### src/rtl/toggle_hs_pkg.sv
// Shared types and default sizes for the two-phase toggle handshake receiver.
// Build option: TOGGLE_RX_TIMEOUT_EN enables the HOLD timeout in toggle_hs_receiver.
package toggle_hs_pkg;

  typedef enum logic [0:0] {
    IDLE = 1'b0,
    HOLD = 1'b1
  } state_t;

  localparam int DEF_DATA_W      = 8;
  localparam int DEF_CNT_W       = 8;
  localparam int DEF_SYNC_STAGES = 2;
  localparam int DEF_TIMEOUT_CYC = 255;

  // Width of a counter that must hold 0 .. cyc-1.
  function automatic int to_cnt_w(input int cyc);
    return (cyc < 2) ? 1 : $clog2(cyc);
  endfunction

endpackage

### src/rtl/toggle_sync.sv
// Synchroniser chain for the incoming request toggle plus the last-seen request level.
// A toggle is pending whenever the synchronised level differs from the last captured one.
module toggle_sync
  import toggle_hs_pkg::*;
#(
  parameter int SYNC_STAGES = DEF_SYNC_STAGES
) (
  input  logic clk,
  input  logic reset,
  input  logic req_tgl_i,
  input  logic capture_i,
  output logic req_s_o,
  output logic last_req_o,
  output logic toggle_det_o
);

  logic [SYNC_STAGES-1:0] sync_q, sync_d;
  logic                   last_req_q, last_req_d;

  always_comb begin
    sync_d     = {sync_q[SYNC_STAGES-2:0], req_tgl_i};
    last_req_d = last_req_q;
    if (capture_i) begin
      last_req_d = sync_q[SYNC_STAGES-1];
    end
  end

  always_ff @(posedge clk) begin
    if (reset) begin
      sync_q     <= '0;
      last_req_q <= 1'b0;
    end else begin
      sync_q     <= sync_d;
      last_req_q <= last_req_d;
    end
  end

  assign req_s_o      = sync_q[SYNC_STAGES-1];
  assign last_req_o   = last_req_q;
  assign toggle_det_o = sync_q[SYNC_STAGES-1] ^ last_req_q;

endmodule

### src/rtl/toggle_hs_receiver.sv
// Receiving end of a two-phase toggle handshake: each request toggle becomes one held event.
// Build option: TOGGLE_RX_TIMEOUT_EN drops a held event after TIMEOUT_CYC cycles without accept.
module toggle_hs_receiver
  import toggle_hs_pkg::*;
#(
  parameter int DATA_W      = DEF_DATA_W,
  parameter int SYNC_STAGES = DEF_SYNC_STAGES,
  parameter int CNT_W       = DEF_CNT_W,
  parameter int TIMEOUT_CYC = DEF_TIMEOUT_CYC
) (
  input  logic              clk,
  input  logic              reset,
  input  logic              req_tgl,
  input  logic [DATA_W-1:0] req_data,
  output logic              ack_tgl,
  output logic              evt_valid,
  output logic [DATA_W-1:0] evt_data,
  input  logic              evt_ready,
  output logic [CNT_W-1:0]  evt_count,
  output logic              overrun,
  output logic              timeout,
  output state_t            dbg_state
);

  // Consumer handshake: an event transfers on any rising edge where evt_valid and
  // evt_ready are both high; evt_valid and evt_data stay stable until then, and
  // evt_ready may change freely (it is ignored while nothing is held).

  state_t              state_q, state_d;
  logic                ack_q, ack_d;
  logic                valid_q, valid_d;
  logic [DATA_W-1:0]   data_q, data_d;
  logic [CNT_W-1:0]    count_q, count_d;
  logic                overrun_q, overrun_d;
  logic                capture;
  logic                toggle_det;
  logic                req_s;
  logic                last_req;

  toggle_sync #(
    .SYNC_STAGES(SYNC_STAGES)
  ) u_sync (
    .clk         (clk),
    .reset       (reset),
    .req_tgl_i   (req_tgl),
    .capture_i   (capture),
    .req_s_o     (req_s),
    .last_req_o  (last_req),
    .toggle_det_o(toggle_det)
  );

`ifdef TOGGLE_RX_TIMEOUT_EN
  localparam int TO_W = to_cnt_w(TIMEOUT_CYC);

  logic [TO_W-1:0] to_cnt_q, to_cnt_d;
  logic            timeout_q, timeout_d;
`endif

  always_comb begin
    state_d   = state_q;
    ack_d     = ack_q;
    valid_d   = valid_q;
    data_d    = data_q;
    count_d   = count_q;
    overrun_d = overrun_q;
    capture   = 1'b0;
`ifdef TOGGLE_RX_TIMEOUT_EN
    to_cnt_d  = to_cnt_q;
    timeout_d = timeout_q;
`endif
    case (state_q)
      IDLE: begin
        if (toggle_det) begin
          capture  = 1'b1;
          data_d   = req_data;
          valid_d  = 1'b1;
          state_d  = HOLD;
`ifdef TOGGLE_RX_TIMEOUT_EN
          to_cnt_d = '0;
`endif
        end
      end
      HOLD: begin
        // A toggle seen here stays pending in the synchroniser and is taken in IDLE.
        if (toggle_det) begin
          overrun_d = 1'b1;
        end
        if (valid_q && evt_ready) begin
          valid_d = 1'b0;
          ack_d   = ~ack_q;
          count_d = count_q + CNT_W'(1);
          state_d = IDLE;
        end
`ifdef TOGGLE_RX_TIMEOUT_EN
        else if (to_cnt_q == TO_W'(TIMEOUT_CYC - 1)) begin
          valid_d   = 1'b0;
          ack_d     = ~ack_q;
          timeout_d = 1'b1;
          state_d   = IDLE;
        end else begin
          to_cnt_d = to_cnt_q + TO_W'(1);
        end
`endif
      end
      default: begin
        state_d = IDLE;
        valid_d = 1'b0;
      end
    endcase
  end

  always_ff @(posedge clk) begin
    if (reset) begin
      state_q   <= IDLE;
      ack_q     <= 1'b0;
      valid_q   <= 1'b0;
      data_q    <= '0;
      count_q   <= '0;
      overrun_q <= 1'b0;
    end else begin
      state_q   <= state_d;
      ack_q     <= ack_d;
      valid_q   <= valid_d;
      data_q    <= data_d;
      count_q   <= count_d;
      overrun_q <= overrun_d;
    end
  end

`ifdef TOGGLE_RX_TIMEOUT_EN
  always_ff @(posedge clk) begin
    if (reset) begin
      to_cnt_q  <= '0;
      timeout_q <= 1'b0;
    end else begin
      to_cnt_q  <= to_cnt_d;
      timeout_q <= timeout_d;
    end
  end

  assign timeout = timeout_q;
`else
  // No timeout hardware; the comparison only keeps TIMEOUT_CYC referenced.
  assign timeout = (TIMEOUT_CYC < 0);
`endif

  assign ack_tgl   = ack_q;
  assign evt_valid = valid_q;
  assign evt_data  = data_q;
  assign evt_count = count_q;
  assign overrun   = overrun_q;
  assign dbg_state = state_q;

endmodule

### config.mk
export PLATFORM = asap7
export DESIGN_NAME = toggle_hs_receiver
export DESIGN_NICKNAME = d
export VERILOG_FILES = /design/src/rtl/toggle_hs_pkg.sv /design/src/rtl/toggle_sync.sv /design/src/rtl/toggle_hs_receiver.sv
export SDC_FILE = /design/constraint.sdc
export NUM_CORES = 1
export LEC_CHECK = 0
export BUFFER_PORTS_ARGS = -buffer_cell BUFx3_ASAP7_75t_R
export CORE_MARGIN = 0.5
export CORE_UTILIZATION = 30
export CORNER = BC
export DETAILED_ROUTE_END_ITERATION = 10
export GPL_ROUTABILITY_DRIVEN = 1
export PLACE_DENSITY = 0.56
export RECOVER_POWER = 100
export SYNTH_ARGS = -nofsm -noshare
export SYNTH_HDL_FRONTEND = slang
export SYNTH_SLANG_ARGS = --single-unit
### constraint.sdc
# times in ps, capacitances in fF
create_clock -name clk -period 210 [get_ports clk]
set_input_delay 31.5 -clock clk [delete_from_list [all_inputs] [get_ports clk]]
set_output_delay 31.5 -clock clk [all_outputs]
set_load 1 [all_outputs]
==> results_dict.tcl, run 1 <==
set metrics [dict create \
    power.density_mw_per_mm2 17800 \
    peakVddDrop_v 0.00276 \
    core_area_um2 46.7 \
    synth_nets 125 \
    grt_overflow 0 \
    finalMaxSlewViolations 0 \
    grt_use_total 0.0522 \
    clkPwrFrac 0.231 \
    cts_hold_buf 0 \
    rr_endpoint "evt_data[1]" \
    drc 0 \
    die_height_um 7.97 \
    synth_warnings 1 \
    synthAdderAreaFrac 0 \
    rr_startpoint "dbg_state" \
    power.total_uw 323 \
    synth_simple_gate_area_frac 0.239 \
    hold_class "in -> reg" \
    clk_pin_slew_worst_paths_ps 28 \
    numCtsBuffers 3 \
    nNetsFinal 155 \
    crit_path_end_kind "register" \
    layout-drive-gt1-share 0.430 \
    fmax_mhz 5950 \
    async_reset_ff_frac 0 \
    ys.flop_type "DFFHQNx1" \
    cp_max_fo 17 \
    clk_path_buf_depth 2 \
    wl_per_cell_um 1.25 \
    postLayoutCoreUtil 0.388 \
    cts_resized 0 \
    swShare 0.260 \
    dpl.hpwl_um 182 \
    synth_common_cells "DFFHQNx1 (23), INVx1 (22), NAND2x1 (11)" \
    synth_area_leaders "DFFHQNx1 (46%), OA211x2 (7.2%), INVx1 (6.6%)" \
    htreeDepth 1 \
    internal_power_uw 239 \
    grt_pass1_vias 961 \
    post-cts-setup-buffers 0 \
    switchingPower_uw 83.9 \
    critPathKind "reg -> reg" \
    ioPinCount 33 \
    netlist_area_um2 14.6 \
    initial_core_util 0.312 \
    clkLatencyLatePin_ps 36 \
    hp-start "req_tgl" \
    globalplace.congestion 0.482 \
    crit_arrival_ps 195 \
    finalCritPeriodShare 0.800 \
    cts_tree "built" \
    ys_ff_latch 23 \
    syn_inst 113 \
    cts_root_buf "BUFx2" \
    drtPass1Iterations 4 \
    maxSlewHeadroom 0.729 \
    finalHoldViolations 0 \
    drt_iter0_drc 15 \
    yosysTopAreaCell "DFFHQNx1" \
    cp-start-kind "register" \
    die_w_um 7.97 \
    rsz0062_at_grt "no" \
    drv_cap 0 \
    clock_skew_ps 3.30 \
    grt_pass1_wl_um 404 \
    grt_max_degree 21 \
    status "finished clean" \
    r2r_slack_ps 42 \
    port_buffers 31 \
    dieArea_um2 63.5 \
    yosysMostFrequentCell "DFFHQNx1" \
    cp.required_ps 237 \
    row_count 25 \
    ant_nets 0 \
    r2r_cells 5 \
    routed_wirelength_um 240 \
    synth_comb_area_leader "simple AND/OR/NAND/NOR gates" \
    num_antenna_cells 0 \
    combPwrFrac 0.184 \
    ys_seq_area_frac 0.460 \
    tightestPinTransition_ps 86.6 \
    p_seq_frac 0.585 \
    area_growth_pct 24.4 \
    tns_ps 0 \
    vias_per_cell 5.10 \
    vias 979 \
    finalCriticalPeriod_ps 168 \
    hold_end "u_sync.sync_q[0]" \
    ys_types 23 \
    synth_top_area_frac 0.460 \
    synth_compound_area_frac 0.127 \
    synthXorXnorAreaFrac 0.0551 \
    setup_viol 0 \
    cts_sinks 23 \
    hold_depth 2 \
    leakage_uw 0.0107 \
    avgSynthCellArea_um2 0.129 \
]
[layout by cell type, fill, tap and decap left out, drive strengths merged]
cell,synthesis,layout
INV,23,23
NOR2,6,6
DFFHQN,23,23
AOI21,1,1
XNOR2,5,5
OA21,1,1
TIELO,1,1
AND5,2,2
OR5,3,3
AND2,5,5
AO21,4,4
AND3,6,6
OR3,2,2
NAND2,11,11
BUF,7,36
OR2,3,3
AO31,1,1
OA211,9,9
[power groups by stage]
stage / Combinational [uW] / Clock (uW) / Sequential [uW]
5_1_grt: 62.9 / 81.3 / 189
6_report: 59.3 / 74.5 / 189
3_3_place_gp: 64.0 / 0 / 195
3_5_place_dp: 64.2 / 0 / 195
4_1_cts: 64.6 / 76.7 / 189
2_1_floorplan: 46.5 / 0 / 194
[critical path, cell delays in order, from the launching register on]
cell	delay (ps)
DFFHQNx1	46
BUFx2	23
INVx1	13
OR2x2	36
NAND2x1	14
OA211x2	21
[metrics by stage]
step / instance area (um^2) / setup WS, ps / hold WS [ps] / instances
5_1_grt: 18.1 / 36.0 / 1.37 / 192
6_report: 18.1 / 42.0 / 3.66 / 192
2_1_floorplan: 14.6 / 44.8 / 32.7 / 113
3_5_place_dp: 18.2 / 49.6 / 32.9 / 188
3_3_place_gp: 18.2 / 51.3 / 33.0 / 188
4_1_cts: 18.5 / 51.4 / 1.86 / 192
[state kept, by name (all words and copies together) (netlist names)]
name               count
dbg_state              1
overrun                1
ack_tgl                1
evt_data               8
u_sync.last_req_o      1
evt_count              8
u_sync.sync_q          2
evt_valid              1
[area by class of cell]
cell class / count / area, um^2
tap: 50 / 1.46
sequential: 23 / 6.71
fill: 249 / 28.5
multi-input combinational: 59 / 6.14
timing repair buffer: 32 / 2.48
tie: 1 / 0.0437
inverter: 23 / 1.01
clock buffer: 4 / 0.292
[kinds of logic after synthesis]
kind of cell | count (synthesis)
and+or+nand+nor | 38
buffers and inverters | 30
DFF | 23
AOI/OAI and AO/OA | 16
xor gates and xnor gates | 5
other | 1
[per-layer routing]
metal  part of all wire  global-route usage  wire length [um]  vias to the layer above
M7                    0                   0                 0                        -
M6                    0                   0                 0                        0
M5                0.029              0.0130                 7                        0
M4                 0.11              0.0249                27                        9
M3                 0.43              0.0960               102                       56
M2                 0.43               0.121               102                      501
M1                    -                   -                 -                      413
[worst max path at each step]
stage	from	end	slack, ps	cells after the start
after floorplan	u_sync.sync_q[1]	evt_data[1]	45	6
after global placement	evt_count[3]	evt_count[7]	51	4
after detailed placement	evt_count[3]	evt_count[7]	50	4
after CTS	evt_count[3]	evt_count[7]	51	4
after global routing	dbg_state	evt_data[3]	36	5
final	dbg_state	evt_data[1]	42	5
No activity file was read; power rests on OpenSTA's default activity.
==> inputs of run 2 (changes only) <==
ABC_AREA = 1   (was not set)
clock period = 170 ps   (was 210 ps; I/O delays follow)
==> results_dict.tcl, run 2 <==
set metrics [dict create \
    peakVddDrop_v 0.00405 \
    vias_per_cell 4.71 \
    hold_ws_ps 1.49 \
    cp_max_fo 4 \
    finalCriticalPeriod_ps 155 \
    rsz0062_at_grt "no" \
    clk_pin_slew_worst_paths_ps 29 \
    post_dp_cell_area_um2 19.3 \
    post-cts-setup-buffers 0 \
    ys_seq_area_frac 0.436 \
    cp.required_ps 198 \
    leakage_uw 0.0102 \
    status "finished clean" \
    critPathKind "reg -> reg" \
    wl_per_cell_um 1.18 \
    ys_types 24 \
    yosysTopAreaCell "DFFHQNx1" \
    ant_nets 0 \
    die_height_um 8.16 \
    grt_pass1_vias 1009 \
    layout-drive-gt1-share 0.362 \
    ioPinCount 33 \
    layout_common_cells "BUFx2 (28), DFFHQNx1 (23), INVx1 (22)" \
    grt_pass1_wl_um 414 \
    critPathCapture "evt_count[4]" \
    crit_start "evt_count[1]" \
    ys.flop_type "DFFHQNx1" \
    htreeDepth 1 \
    yosysMostFrequentCell "DFFHQNx1" \
    ys_ff_latch 23 \
    setup_viol 0 \
    num_antenna_cells 0 \
    rr_endpoint "evt_count[4]" \
    synth_top_area_frac 0.436 \
    rr_startpoint "evt_count[1]" \
    globalplace.congestion 0.497 \
    synth_area_leaders "DFFHQNx1 (44%), AOI211x1 (10%), NOR2x1 (9.7%)" \
    drc 0 \
    grt_overflow 0 \
    routed_wirelength_um 237 \
    cts_sinks 23 \
    port_buffers 31 \
    syn_inst 112 \
    power.density_mw_per_mm2 20400 \
    area_growth_pct 27.0 \
    design_area_um2 19.6 \
    grt_use_total 0.0479 \
    clkLatencyLatePin_ps 36 \
    cts_tree "built" \
    synth_common_cells "DFFHQNx1 (23), INVx1 (19), NOR2x1 (17)" \
    cp-start-kind "register" \
    crit_path_end_kind "register" \
    drtPass1Iterations 2 \
    core_area_um2 49.7 \
    vias 947 \
    numCtsBuffers 3 \
    maxSlewHeadroom 0.788 \
    tightestPinTransition_ps 68.0 \
    grt_max_degree 18 \
    dpl.hpwl_um 188 \
    r2r_slack_ps 15 \
    tns_ps 0 \
    async_reset_ff_frac 0 \
    cts_root_buf "BUFx2" \
    initial_core_util 0.310 \
    final_common_cell "BUFx2" \
    synth_warnings 1 \
    place_ws_ps 16.3 \
    netlist_area_um2 15.4 \
    fmax_mhz 6460 \
    drv_cap 0 \
    clock_skew_ps 3.08 \
    synth_nets 124 \
    crit_arrival_ps 182 \
    finalCritPeriodShare 0.910 \
    drt_iter0_drc 2 \
    finalWorstSetupSlack_ps 15.2 \
    die_w_um 8.16 \
    finalHoldViolations 0 \
    r2r_cells 5 \
    power.total_uw 399 \
    dieArea_um2 66.6 \
    hold_class "in -> reg" \
    row_count 26 \
    finalMaxSlewViolations 0 \
    nNetsFinal 162 \
    avgSynthCellArea_um2 0.137 \
    clk_path_buf_depth 2 \
]
==> run 2: changes by cell type in the layout (fill, tap and decap cells not counted), moves of 5 or more <==
cell / before / now
OA211x2: 9 / 1
XNOR2x2: 5 / 0
NOR2x1: 6 / 17
AOI211x1: 0 / 9
==> run 2: worst min-delay path by stage <==
stage	from	depth (start not counted)	to	slack, ps
2_1_floorplan	req_tgl	1	u_sync.sync_q[0]	28
3_3_place_gp	u_sync.sync_q[0]	1	u_sync.sync_q[1]	33
3_5_place_dp	u_sync.sync_q[0]	1	u_sync.sync_q[1]	33
4_1_cts	req_data[6]	3	evt_data[6]	0.3
5_1_grt	req_data[5]	3	evt_data[5]	0.2
6_report	req_data[4]	3	evt_data[4]	1
==> run 2: layout make-up <==
type | count | area (um^2)
well taps | 52 | 1.52
fillers | 256 | 30.1
repair buffers | 37 | 2.89
tie cells | 1 | 0.0437
clock buffers | 4 | 0.292
multi-input cells | 61 | 7.03
flip-flops and latches | 23 | 6.71
inverters | 23 | 1.08
==> run 2: cell families after synthesis <==
| group | count (synthesis) | share of synthesized area |
|---|---|---|
| simple gates | 37 | 0.246 |
| compound gates | 23 | 0.200 |
| other cells | 1 | 0.00284 |
| xor+xnor | 1 | 0.0104 |
| flops | 23 | 0.436 |
| buf+inv | 27 | 0.105 |
==> run 2: power breakdown <==
group / switching, uW / internal [uW] / leakage [uW]
clock: 61.4 / 31.6 / 0.000174
combinational: 38.3 / 34.7 / 0.00623
sequential: 9.64 / 223 / 0.00376
total: 109 / 289 / 0.0102
==> run 2: critical path: stages, from the launching register on <==
cell and delay [ps]:
DFFHQNx1 50, NOR2x1 19, NAND2x1 26, NOR2x2 19, NAND2x1 11, AND3x2 21
==> run 2: stage by stage <==
stage / util / instances
global placement: 0.389 / 193
finish: 0.394 / 201
floorplan: - / 112
CTS: 0.396 / 198
global route: 0.394 / 201
detailed placement: 0.389 / 193
==> run 2: metal layers <==
metal | track usage | up-vias | routed length, um
M1 | - | 419 | -
M7 | 0 | - | 0
M6 | 0 | 0 | 0
M3 | 0.0893 | 40 | 106
M4 | 0.0298 | 13 | 23
M2 | 0.104 | 475 | 101
M5 | 0.0117 | 0 | 6
==> run 2: what timing repair did <==
action,in CTS,in global routing
gates resized for setup,0,0
hold buffers,1,3
endpoints found under the setup margin,0,0
endpoints found under the hold margin,1,3
==> inputs of run 3 (changes only) <==
PLACE_DENSITY = not set   (was 0.56)
SETUP_SLACK_MARGIN = 50.0   (was not set)
==> results_dict.tcl, run 3 (synthesized netlist as in run 2, its figures left out) <==
set metrics [dict create \
    dpl.hpwl_um 188 \
    drtPass1Iterations 3 \
    core_area_um2 49.7 \
    swShare 0.248 \
    clkLatencyLatePin_ps 37 \
    cts_tree "built" \
    power.density_mw_per_mm2 20800 \
    finalHoldViolations 0 \
    internal_power_uw 383 \
    place_ws_ps 18.6 \
    final_common_cell "BUFx3" \
    drc 0 \
    die_w_um 8.16 \
    grt_pass1_vias 1225 \
    cts_sinks 23 \
    switchingPower_uw 126 \
    wl_per_cell_um 1.18 \
    vias_per_cell 4.86 \
    hold_ws_ps 7.66 \
    drv_cap 0 \
    tns_ps 0 \
    setup_viol 0 \
    cp.required_ps 198 \
    rsz0062_at_grt "yes" \
    cts_root_buf "BUFx2" \
    postLayoutCoreUtil 0.492 \
    ioPinCount 33 \
    status "finished clean" \
    crit_path_end_kind "register" \
    port_buffers 31 \
    path_cells "INVx6 -> NAND3x2 -> BUFx2 -> BUFx2 -> NAND2x2 -> AND3x1" \
    clk_pin_slew_worst_paths_ps 32 \
    drt_iter0_drc 1 \
    fmax_mhz 6550 \
    cp_max_fo 6 \
    power.total_uw 509 \
    layout-drive-gt1-share 0.551 \
    cp_common_cell "BUFx2" \
    cp_top_family "flip-flops" \
    htreeDepth 1 \
    cp-start-kind "register" \
    clkPwrFrac 0.336 \
    hold_class "in -> reg" \
    globalplace.congestion 0.495 \
    tightestPinTransition_ps 63.8 \
    peakVddDrop_v 0.00449 \
    grt_max_degree 15 \
    initial_core_util 0.310 \
    critPathMaxStageDelay_ps 53 \
    row_count 26 \
    grt_use_total 0.0582 \
    finalCriticalPeriod_ps 153 \
    area_growth_pct 58.8 \
    numCtsBuffers 3 \
    die_height_um 8.16 \
    finalMaxSlewViolations 0 \
    p_seq_frac 0.456 \
    grt_pass1_wl_um 495 \
    nNetsFinal 209 \
    combPwrFrac 0.208 \
    routed_wirelength_um 293 \
    crit_buf_inv 3 \
    layout_common_cells "BUFx3 (48), BUFx2 (35), DFFHQNx1 (23)" \
    finalWorstSetupSlack_ps 17.3 \
    ant_nets 0 \
    dieArea_um2 66.6 \
    grt_overflow 0 \
    vias 1205 \
    clock_skew_ps 3.53 \
    maxSlewHeadroom 0.801 \
    clk_path_buf_depth 2 \
    critPathKind "reg -> reg" \
    filler_cell_count 273 \
    leakage_uw 0.0162 \
    finalCritPeriodShare 0.898 \
    cp_slowest_cell "DFFHQNx1" \
    crit_arrival_ps 181 \
    num_antenna_cells 0 \
]
run 3: cell count changes in the layout (fill, tap and decap cells not counted), moves of 2 or more:
cell | previous run | this run
BUFx6f | 0 | 2
INVx2 | 0 | 4
BUFx3 | 13 | 48
BUFx2 | 28 | 35
NAND2x2 | 1 | 4
INVx1 | 22 | 18
run 3: power groups by stage:
stage          Combinational, uW  Sequential, uW  Clock, uW
2_1_floorplan               51.7             241          0
3_3_place_gp                74.2             242          0
3_5_place_dp                74.8             243          0
4_1_cts                      105             233        173
5_1_grt                      111             233        178
6_report                     106             232        171
run 3: repair_timing:
| action | CTS | global route |
|---|---|---|
| endpoints found under the hold margin | 9 | 0 |
| resized for setup | 10 | 3 |
| setup buffers | 29 | 12 |
| pin swaps | 6 | 7 |
| hold buffers | 9 | 0 |
| cloned | 2 | 0 |
| endpoints found under the setup margin | 39 | 40 |
run 3: path summary, 6_finish.rpt:
kind / from / to / slack (ps) / depth (start not counted)
worst min register to register: u_sync.sync_q[0] / u_sync.sync_q[1] / 35 / 1
worst max-delay path: dbg_state / evt_count[0] / 17 / 6
worst max register to register: dbg_state / evt_count[0] / 17 / 6
worst min-delay path: req_tgl / u_sync.sync_q[0] / 8 / 3
run 3: layer usage:
layer	vias up	track usage	routed length (um)
M1	514	-	-
M2	630	0.120	114
M3	48	0.125	149
M4	13	0.0267	22
M5	0	0.00911	7
M6	0	0	0
M7	-	0	0
run 3: stage by stage:
step           instance area (um^2)  cells
2_1_floorplan                  15.6    112
3_3_place_gp                   19.4    192
3_5_place_dp                   19.4    192
4_1_cts                        24.0    236
5_1_grt                        24.5    248
6_report                       24.5    248
run 3: layout make-up:
cell class / count / area, um^2 / share of cell area
Clock buffer: 4 / 0.656 / 0.0268
Tap cell: 52 / 1.52 / 0.0620
Inverter: 23 / 1.14 / 0.0465
Tie cell: 1 / 0.0437 / 0.00179
Timing Repair Buffer: 82 / 6.82 / 0.279
Multi-Input combinational cell: 63 / 7.57 / 0.309
Sequential cell: 23 / 6.71 / 0.274
run 3: worst register-to-register path: stages (launching register included):
cell	delay, ps
DFFHQNx1	53
INVx6	12
NAND3x2	14
BUFx2	23
BUFx2	18
NAND2x2	7
AND3x1	17
